**config.mk**
```make
export PLATFORM = ihp-sg13g2
export DESIGN_NAME = mem_access_ctrl
export DESIGN_NICKNAME = d
export VERILOG_FILES = /design/src/rtl/mem_access_ctrl.sv
export SDC_FILE = /design/constraint.sdc
export NUM_CORES = 1
export LEC_CHECK = 0
export BUFFER_PORTS_ARGS = -buffer_cell sg13g2_buf_2
export CAP_MARGIN = 0
export CORE_ASPECT_RATIO = 0.8
export CORE_MARGIN = 20
export CORE_UTILIZATION = 30
export DETAILED_ROUTE_END_ITERATION = 7
export PLACE_DENSITY = 0.61
export SYNTH_ARGS = -nofsm -noshare
export SYNTH_HDL_FRONTEND = slang
export SYNTH_SLANG_ARGS = --single-unit
export TNS_END_PERCENT = 1
```
**constraint.sdc**
```tcl
create_clock -name clk -period 2.9 [get_ports clk]
set_input_delay 0.29 -clock clk [delete_from_list [all_inputs] [get_ports clk]]
set_output_delay 0.29 -clock clk [all_outputs]
set_load 0.02 [all_outputs]
```
**src/rtl/mem_access_ctrl.sv**
```systemverilog
// mem_access_ctrl: single-outstanding bus master for a 16x32 synchronous memory.
// Turns one valid/ready request into a one-cycle wr/rd strobe, waits for the
// memory's registered write response (bounded by TIMEOUT) or captures the
// registered read data, and returns the result on a valid/ready response channel.
//
// state | meaning
// IDLE  | req_ready high, waiting for a request
// ISSUE | one-cycle mem_wr/mem_rd strobe toward the memory
// WAIT  | write: wait for mem_response or timeout; read: capture mem_rdata
// RSP   | rsp_valid high, fields held until rsp_ready
module mem_access_ctrl #(
  parameter int ADDR_WIDTH = 4,
  parameter int DATA_WIDTH = 32,
  parameter int TIMEOUT    = 4,
  parameter int CNT_WIDTH  = 16
) (
  input  logic                  clk,
  input  logic                  reset,
  input  logic                  req_valid,
  output logic                  req_ready,
  input  logic                  req_write,
  input  logic [ADDR_WIDTH-1:0] req_addr,
  input  logic [DATA_WIDTH-1:0] req_wdata,
  output logic                  rsp_valid,
  input  logic                  rsp_ready,
  output logic                  rsp_write,
  output logic [DATA_WIDTH-1:0] rsp_rdata,
  output logic                  rsp_err,
  output logic                  mem_wr,
  output logic                  mem_rd,
  output logic [ADDR_WIDTH-1:0] mem_addr,
  output logic [DATA_WIDTH-1:0] mem_wdata,
  input  logic [DATA_WIDTH-1:0] mem_rdata,
  input  logic                  mem_response,
  output logic [CNT_WIDTH-1:0]  txn_count,
  output logic [CNT_WIDTH-1:0]  err_count
);

  localparam logic [1:0] S_IDLE  = 2'd0;
  localparam logic [1:0] S_ISSUE = 2'd1;
  localparam logic [1:0] S_WAIT  = 2'd2;
  localparam logic [1:0] S_RSP   = 2'd3;

  localparam logic [7:0]           TIMEOUT_C = 8'(TIMEOUT);
  localparam logic [CNT_WIDTH-1:0] CNT_MAX   = '1;

  logic [1:0] state;
  logic [1:0] state_nxt;
  logic       lat_write;
  logic [7:0] to_cnt;
  logic [7:0] to_cnt_inc;
  logic       accept;
  logic       wait_done;
  logic       wait_err;
  logic       rsp_fire;

  assign to_cnt_inc = to_cnt + 8'd1;

  // Next-state decode and the one-cycle events the registers below react to
  always_comb begin
    state_nxt = state;
    accept    = 1'b0;
    wait_done = 1'b0;
    wait_err  = 1'b0;
    rsp_fire  = 1'b0;
    case (state)
      S_IDLE: begin
        if (req_valid && req_ready) begin
          accept    = 1'b1;
          state_nxt = S_ISSUE;
        end
      end
      S_ISSUE: begin
        state_nxt = S_WAIT;
      end
      S_WAIT: begin
        if (!lat_write) begin
          wait_done = 1'b1;
        end else if (mem_response) begin
          wait_done = 1'b1;
        end else if (to_cnt_inc == TIMEOUT_C) begin
          wait_done = 1'b1;
          wait_err  = 1'b1;
        end
        if (wait_done) begin
          state_nxt = S_RSP;
        end
      end
      S_RSP: begin
        if (rsp_valid && rsp_ready) begin
          rsp_fire  = 1'b1;
          state_nxt = S_IDLE;
        end
      end
      default: begin
        state_nxt = S_IDLE;
      end
    endcase
  end

  // State register
  always_ff @(posedge clk) begin
    if (reset) begin
      state <= S_IDLE;
    end else begin
      state <= state_nxt;
    end
  end

  // req_ready is registered: high exactly while the FSM sits in IDLE
  always_ff @(posedge clk) begin
    if (reset) begin
      req_ready <= 1'b0;
    end else begin
      req_ready <= (state_nxt == S_IDLE);
    end
  end

  // Latch the request at acceptance; the strobe is registered so it appears during ISSUE
  always_ff @(posedge clk) begin
    if (reset) begin
      lat_write <= 1'b0;
      mem_wr    <= 1'b0;
      mem_rd    <= 1'b0;
      mem_addr  <= '0;
      mem_wdata <= '0;
    end else begin
      mem_wr <= 1'b0;
      mem_rd <= 1'b0;
      if (accept) begin
        lat_write <= req_write;
        mem_wr    <= req_write;
        mem_rd    <= !req_write;
        mem_addr  <= req_addr;
        mem_wdata <= req_wdata;
      end
    end
  end

  // Counts WAIT cycles spent without a write response
  always_ff @(posedge clk) begin
    if (reset) begin
      to_cnt <= '0;
    end else if (accept) begin
      to_cnt <= '0;
    end else if ((state == S_WAIT) && lat_write && !wait_done) begin
      to_cnt <= to_cnt_inc;
    end
  end

  // Response channel: fields loaded on leaving WAIT and held until the handshake
  always_ff @(posedge clk) begin
    if (reset) begin
      rsp_valid <= 1'b0;
      rsp_write <= 1'b0;
      rsp_rdata <= '0;
      rsp_err   <= 1'b0;
    end else if (wait_done) begin
      rsp_valid <= 1'b1;
      rsp_write <= lat_write;
      rsp_rdata <= lat_write ? '0 : mem_rdata;
      rsp_err   <= wait_err;
    end else if (rsp_fire) begin
      rsp_valid <= 1'b0;
    end
  end

  // Saturating statistics, bumped on each response handshake
  always_ff @(posedge clk) begin
    if (reset) begin
      txn_count <= '0;
      err_count <= '0;
    end else if (rsp_fire) begin
      if (txn_count != CNT_MAX) begin
        txn_count <= txn_count + 1'b1;
      end
      if (rsp_err && (err_count != CNT_MAX)) begin
        err_count <= err_count + 1'b1;
      end
    end
  end

endmodule

```
==> results of run 1 <==
## sequential cells by signal, indices dropped and copies added, names as in the netlist, 2 cells and up
| signal | flops |
|---|---|
| err_count | 16 |
| state | 2 |
| to_cnt | 8 |
| rsp_rdata | 32 |
| txn_count | 16 |
| mem_addr | 4 |
| mem_wdata | 32 |
## power by group through the flow
| stage | clock network, mW | logic (mW) | registers, mW |
|---|---|---|---|
| detailed placement | 0 | 0.296 | 2.33 |
| CTS | 2.33 | 0.298 | 2.31 |
| global route | 2.41 | 0.329 | 2.31 |
| finish | 2.29 | 0.296 | 2.31 |
| floorplan | 0 | 0.128 | 2.36 |
| global placement | 0 | 0.296 | 2.32 |
## layout make-up
| class | instances | area share |
|---|---|---|
| repair buffers | 220 | 0.142 |
| tie cells | 117 | 0.0625 |
| inverters | 12 | 0.00481 |
| clock buffers | 49 | 0.111 |
| clock inverters | 11 | 0.00441 |
| multi-input cells | 376 | 0.254 |
| flip-flops and latches | 117 | 0.422 |
## through the flow
stage               utilization  hold slack (ns)
CTS                       0.440           0.0276
global route              0.440           0.0241
detailed placement        0.389            0.291
global placement          0.389            0.285
finish                    0.440           0.0537
floorplan                     -            0.309
## cells by family (layout without fill, tap and decap cells)
group                     after synthesis  count (layout)  share of synthesized area
xor gates and xnor gates               19              19                     0.0289
buffers and inverters                  49             292                     0.0371
and+or+nand+nor                       254             254                      0.228
other                                   1             117                   0.000761
DFF                                   117             117                      0.601
AOI/OAI and AO/OA                     102             102                      0.102
muxes                                   1               1                    0.00190
## routing by layer
layer | GRT usage | up-vias | routed length [µm]
Metal5 | 0 | - | 13
Metal4 | 0 | 4 | 40
Metal3 | 0.121 | 24 | 12000
Metal2 | 0.129 | 1979 | 10300
Metal1 | - | 2523 | -
## path summary, 6_finish.rpt
| check | from | depth (start not counted) | endpoint |
|---|---|---|---|
| min reg2reg | mem_wdata[8] | 2 | mem_wdata[8] |
| min | req_write | 2 | mem_rd |
| max | to_cnt[4] | 7 | rsp_rdata[4] |
| max reg2reg | to_cnt[4] | 7 | rsp_rdata[4] |
## cells in the mapped netlist, drive strengths merged
cell and count:
dfrbpq 117, nor2 55, and2 2, tiehi 1, nand4 8, nor4 9
mux2 1, and3 6, nor3 15, o21ai 11, nand3 12, inv 12
a221oi 2, nand3b 20, nand2b 3, a21o 4, xor2 6, xnor2 13
nor2b 11, and4 4, or2 3, nand2 106, a22oi 14, a21oi 71
buf 37
## worst max-delay path: stages, from the launching register on
cell and delay, ns:
dfrbpq_1 0.21, nor4_1 0.16, nand4_1 0.34, a21oi_1 0.34
buf_1 0.20, buf_1 0.20, nand3b_1 0.13, a21oi_1 0.10
==> results.cfg, run 1 <==
[outcome]
status = complete, but fails checks
violations = fanout limit

[sta]
tightest_slew_ns = 0.387
setup-tns-final_ns = 0
report.final.setup_viol = 0
finalHoldViolations = 0
worst_slack_ns = 1.11
fmax_mhz = 557
fin_crit_sh = 0.619
layout_min_cycle_time_ns = 1.79
fanout_violations = 1
grt_setup_unrepaired = false
maxSlewViolCount = 0
max-slew-margin-rel = 0.845
fin_worst_skew_ns = 0.00479

[synth]
yosysSeqAreaShare = 0.601
synth_area_leaders = dfrbpq_1 (60%), nand2_1 (8.1%), a21oi_1 (6.8%)
yosysWarnings = 1
yosys.area.top_type = dfrbpq_1
ys_seq_elements = 117
syn_area_per_cell_um2 = 17.6
postSynthCellCount = 543
synth_top_area_frac = 0.601
syn-cell-area_mm2 = 0.00954
synth.distinct_cells = 29

[cts]
clock_latency_ns = 0.36
cts.sinks = 117
cts.htree.levels = 5
cts_made_buffers = 49
clockBufferDepth = 3
cts_tree = done
cts_resized = 0
root_buffer = buf_8
path_clk_slew_ns = 0.02
hold_buffers = 0
postCtsSetupBuffers = 0

[cells_and_area]
nNetsFinal = 967
layout_commonest_cell = buf_2
area_growth_pct = 42.3
drive_gt1_frac = 0.255
instances_no_fill = 902
fillers = 1900
multi_input_area_mm2 = 0.00345
layout_common_cells = buf_2 (179), dfrbpq_1 (117), tiehi (117)
n_antenna_cell = 0
final_area_mm2 = 0.0136
regArea_mm2 = 0.00573

[die]
die_area_mm2 = 0.0478
design.core.area_mm2 = 0.0309
die_w_um = 239
tap-cell-count = 0
die-height_um = 200
io_pins = 180
rows = 41
start_util = 0.309

[job]
drv_cap = 0

[placement]
place_inst = 842
dp_slack_ns = 1.12
gp_congestion = 0.584
io_buffers = 179
dp_hpwl_mm = 17.5
placed_cell_area_mm2 = 0.0120

[critical_path]
reg2reg_slack_ns = 1.11
cp-start-kind = flop
crit_required_ns = 3.13
path_class = flop to flop
crit_arrival_ns = 2.03
worstPathMaxFanout = 8
endpoint_kind = flop

[route]
ant_nets = 0
viasPerCell = 5.02
drt-pass1-iter-count = 4
wl_per_cell_um = 24.8
drt_iter0_markers = 159
drt-total-wl_mm = 22.4
remaining_drc_errors = 0
num_vias = 4530

[power_and_ir_drop]
vdd_drop_max_uv = 9190
power.leakage_nw = 1150
power.switching_mw = 0.857
power_mw = 4.90
p_clk_frac = 0.468
p_comb_frac = 0.060
swShare = 0.175
pwr-share-seq = 0.472
internal_power_mw = 4.04
p_per_area_mw_per_mm2 = 361

[worst_hold_path]
hold_class = input pin to flop

[grt]
grt-ovfl-total = 0
grt_usage = 0.0626
grt_pass1_vias = 4904
grt_start_max_net_pins = 17
antenna_found_initial = 0
grt_pass1_wl_mm = 33.8
No activity file was read; power rests on OpenSTA's default activity.
==> inputs of run 2 (changes only) <==
==> constraint.sdc (replaced) <==
create_clock -name clk -period 1.8 [get_ports clk]
set_input_delay 0.18 -clock clk [delete_from_list [all_inputs] [get_ports clk]]
set_output_delay 0.18 -clock clk [all_outputs]
set_load 0.02 [all_outputs]
==> results.cfg, run 2 (synthesis gave the netlist of run 1 again) <==
[die]
io_pins = 180
design.core.area_mm2 = 0.0309
die-height_um = 200
rows = 41
die_w_um = 239
die_area_mm2 = 0.0478
start_util = 0.309
tap-cell-count = 0

[power_and_ir_drop]
p_comb_frac = 0.072
internal_power_mw = 6.58
swShare = 0.177
power.leakage_nw = 1120
pwr-share-seq = 0.466
p_per_area_mw_per_mm2 = 546
p_clk_frac = 0.463
power.switching_mw = 1.41
vdd_drop_max_uv = 12300

[critical_path]
worstPathMaxFanout = 8
crit_arrival_ns = 1.79
crit_required_ns = 2.04
cp-start-kind = flop
endpoint_kind = flop
path_class = flop to flop

[sta]
whs_ns = 0.0190
fin_crit_sh = 0.864
grt_setup_unrepaired = false
fmax_mhz = 643
max-slew-margin-rel = 0.839
finalHoldViolations = 0
layout_min_cycle_time_ns = 1.56
maxSlewViolCount = 0
tightest_slew_ns = 0.403
fanout_violations = 1
report.final.setup_viol = 0
fin_worst_skew_ns = 0.00753
setup-tns-final_ns = 0

[cts]
hold_buffers = 64
cts_resized = 0
clockBufferDepth = 3
cts.sinks = 117
cts.htree.levels = 5
postCtsSetupBuffers = 0
cts_made_buffers = 49
cts_tree = done
clock_latency_ns = 0.37
path_clk_slew_ns = 0.02
root_buffer = buf_8

[route]
viasPerCell = 5.02
drt_iter0_markers = 164
drt-pass1-iter-count = 4
wl_per_cell_um = 24.7
num_vias = 4866
drt-total-wl_mm = 24.0
ant_nets = 0
remaining_drc_errors = 0

[grt]
grt_pass1_wl_mm = 36.2
grt_usage = 0.0666
grt-ovfl-total = 0
grt_pass1_vias = 5298
antenna_found_initial = 0
grt_start_max_net_pins = 17

[cells_and_area]
layout_commonest_cell = buf_2
reg_top3 = mem_wdata x32, rsp_rdata x32
utilization = 0.475
instances_no_fill = 969
layout_common_cells = buf_2 (181), dfrbpq_1 (117), tiehi (117)
drive_gt1_frac = 0.239
area_growth_pct = 53.7
nNetsFinal = 1034
n_antenna_cell = 0

[outcome]
status = complete, but fails checks
violations = fanout limit

[job]
drv_cap = 0

[placement]
io_buffers = 179
place_inst = 844
gp_congestion = 0.583
dp_hpwl_mm = 17.7

[worst_hold_path]
hold_class = input pin to flop
==> run 2: cell count changes in the layout (fill, tap and decap cells not counted) <==
| cell | change |
|---|---|
| dlygate4sd3_1 | +65 |
| buf_2 | +2 |
==> run 2: critical path, cell delays in order (launching register included) <==
cell and delay (ns):
dfrbpq_1 0.21, nor4_1 0.17, nand4_1 0.30, a21oi_1 0.34
buf_2 0.22, nand3b_1 0.11, a21oi_1 0.08
==> run 2: worst paths after layout <==
| path | cells after the start | slack (ns) | start | endpoint |
|---|---|---|---|---|
| setup / recovery | 6 | 0.24 | to_cnt[4] | rsp_rdata[8] |
| hold / removal | 3 | 0.02 | req_wdata[2] | mem_wdata[2] |
| hold reg to reg | 2 | 0.29 | rsp_rdata[4] | rsp_rdata[4] |
| setup reg to reg | 6 | 0.24 | to_cnt[4] | rsp_rdata[8] |
==> run 2: power by group through the flow <==
stage	clock network [mW]	registers [mW]	logic, mW
after floorplan	0	3.80	0.206
after global placement	0	3.75	0.481
after detailed placement	0	3.75	0.481
after CTS	3.76	3.72	0.570
after global routing	3.91	3.73	0.629
final	3.70	3.72	0.574
==> run 2: area by class of cell <==
cell class                 count  area (µm²)
clock inverter                11        59.9
sequential                   117        5730
fill                        1782       16200
timing repair buffer         287        3000
tie                          117         849
multi-input combinational    376        3450
inverter                      12        65.3
clock buffer                  49        1500
==> run 2: routing by layer <==
layer	up-vias	global-route usage	wire (µm)
Metal3	27	0.123	12100
Metal4	0	0.000278	120
Metal2	2184	0.145	11700
Metal1	2655	-	-
Metal5	-	0	0
==> run 2: metrics by stage <==
stage	area [µm²]	setup slack, ns	power (mW)
2_1_floorplan	10400	0.557	4.01
3_3_place_gp	12000	0.338	4.23
3_5_place_dp	12000	0.282	4.23
4_1_cts	14600	0.275	8.05
5_1_grt	14700	0.108	8.27
6_report	14700	0.244	8.00
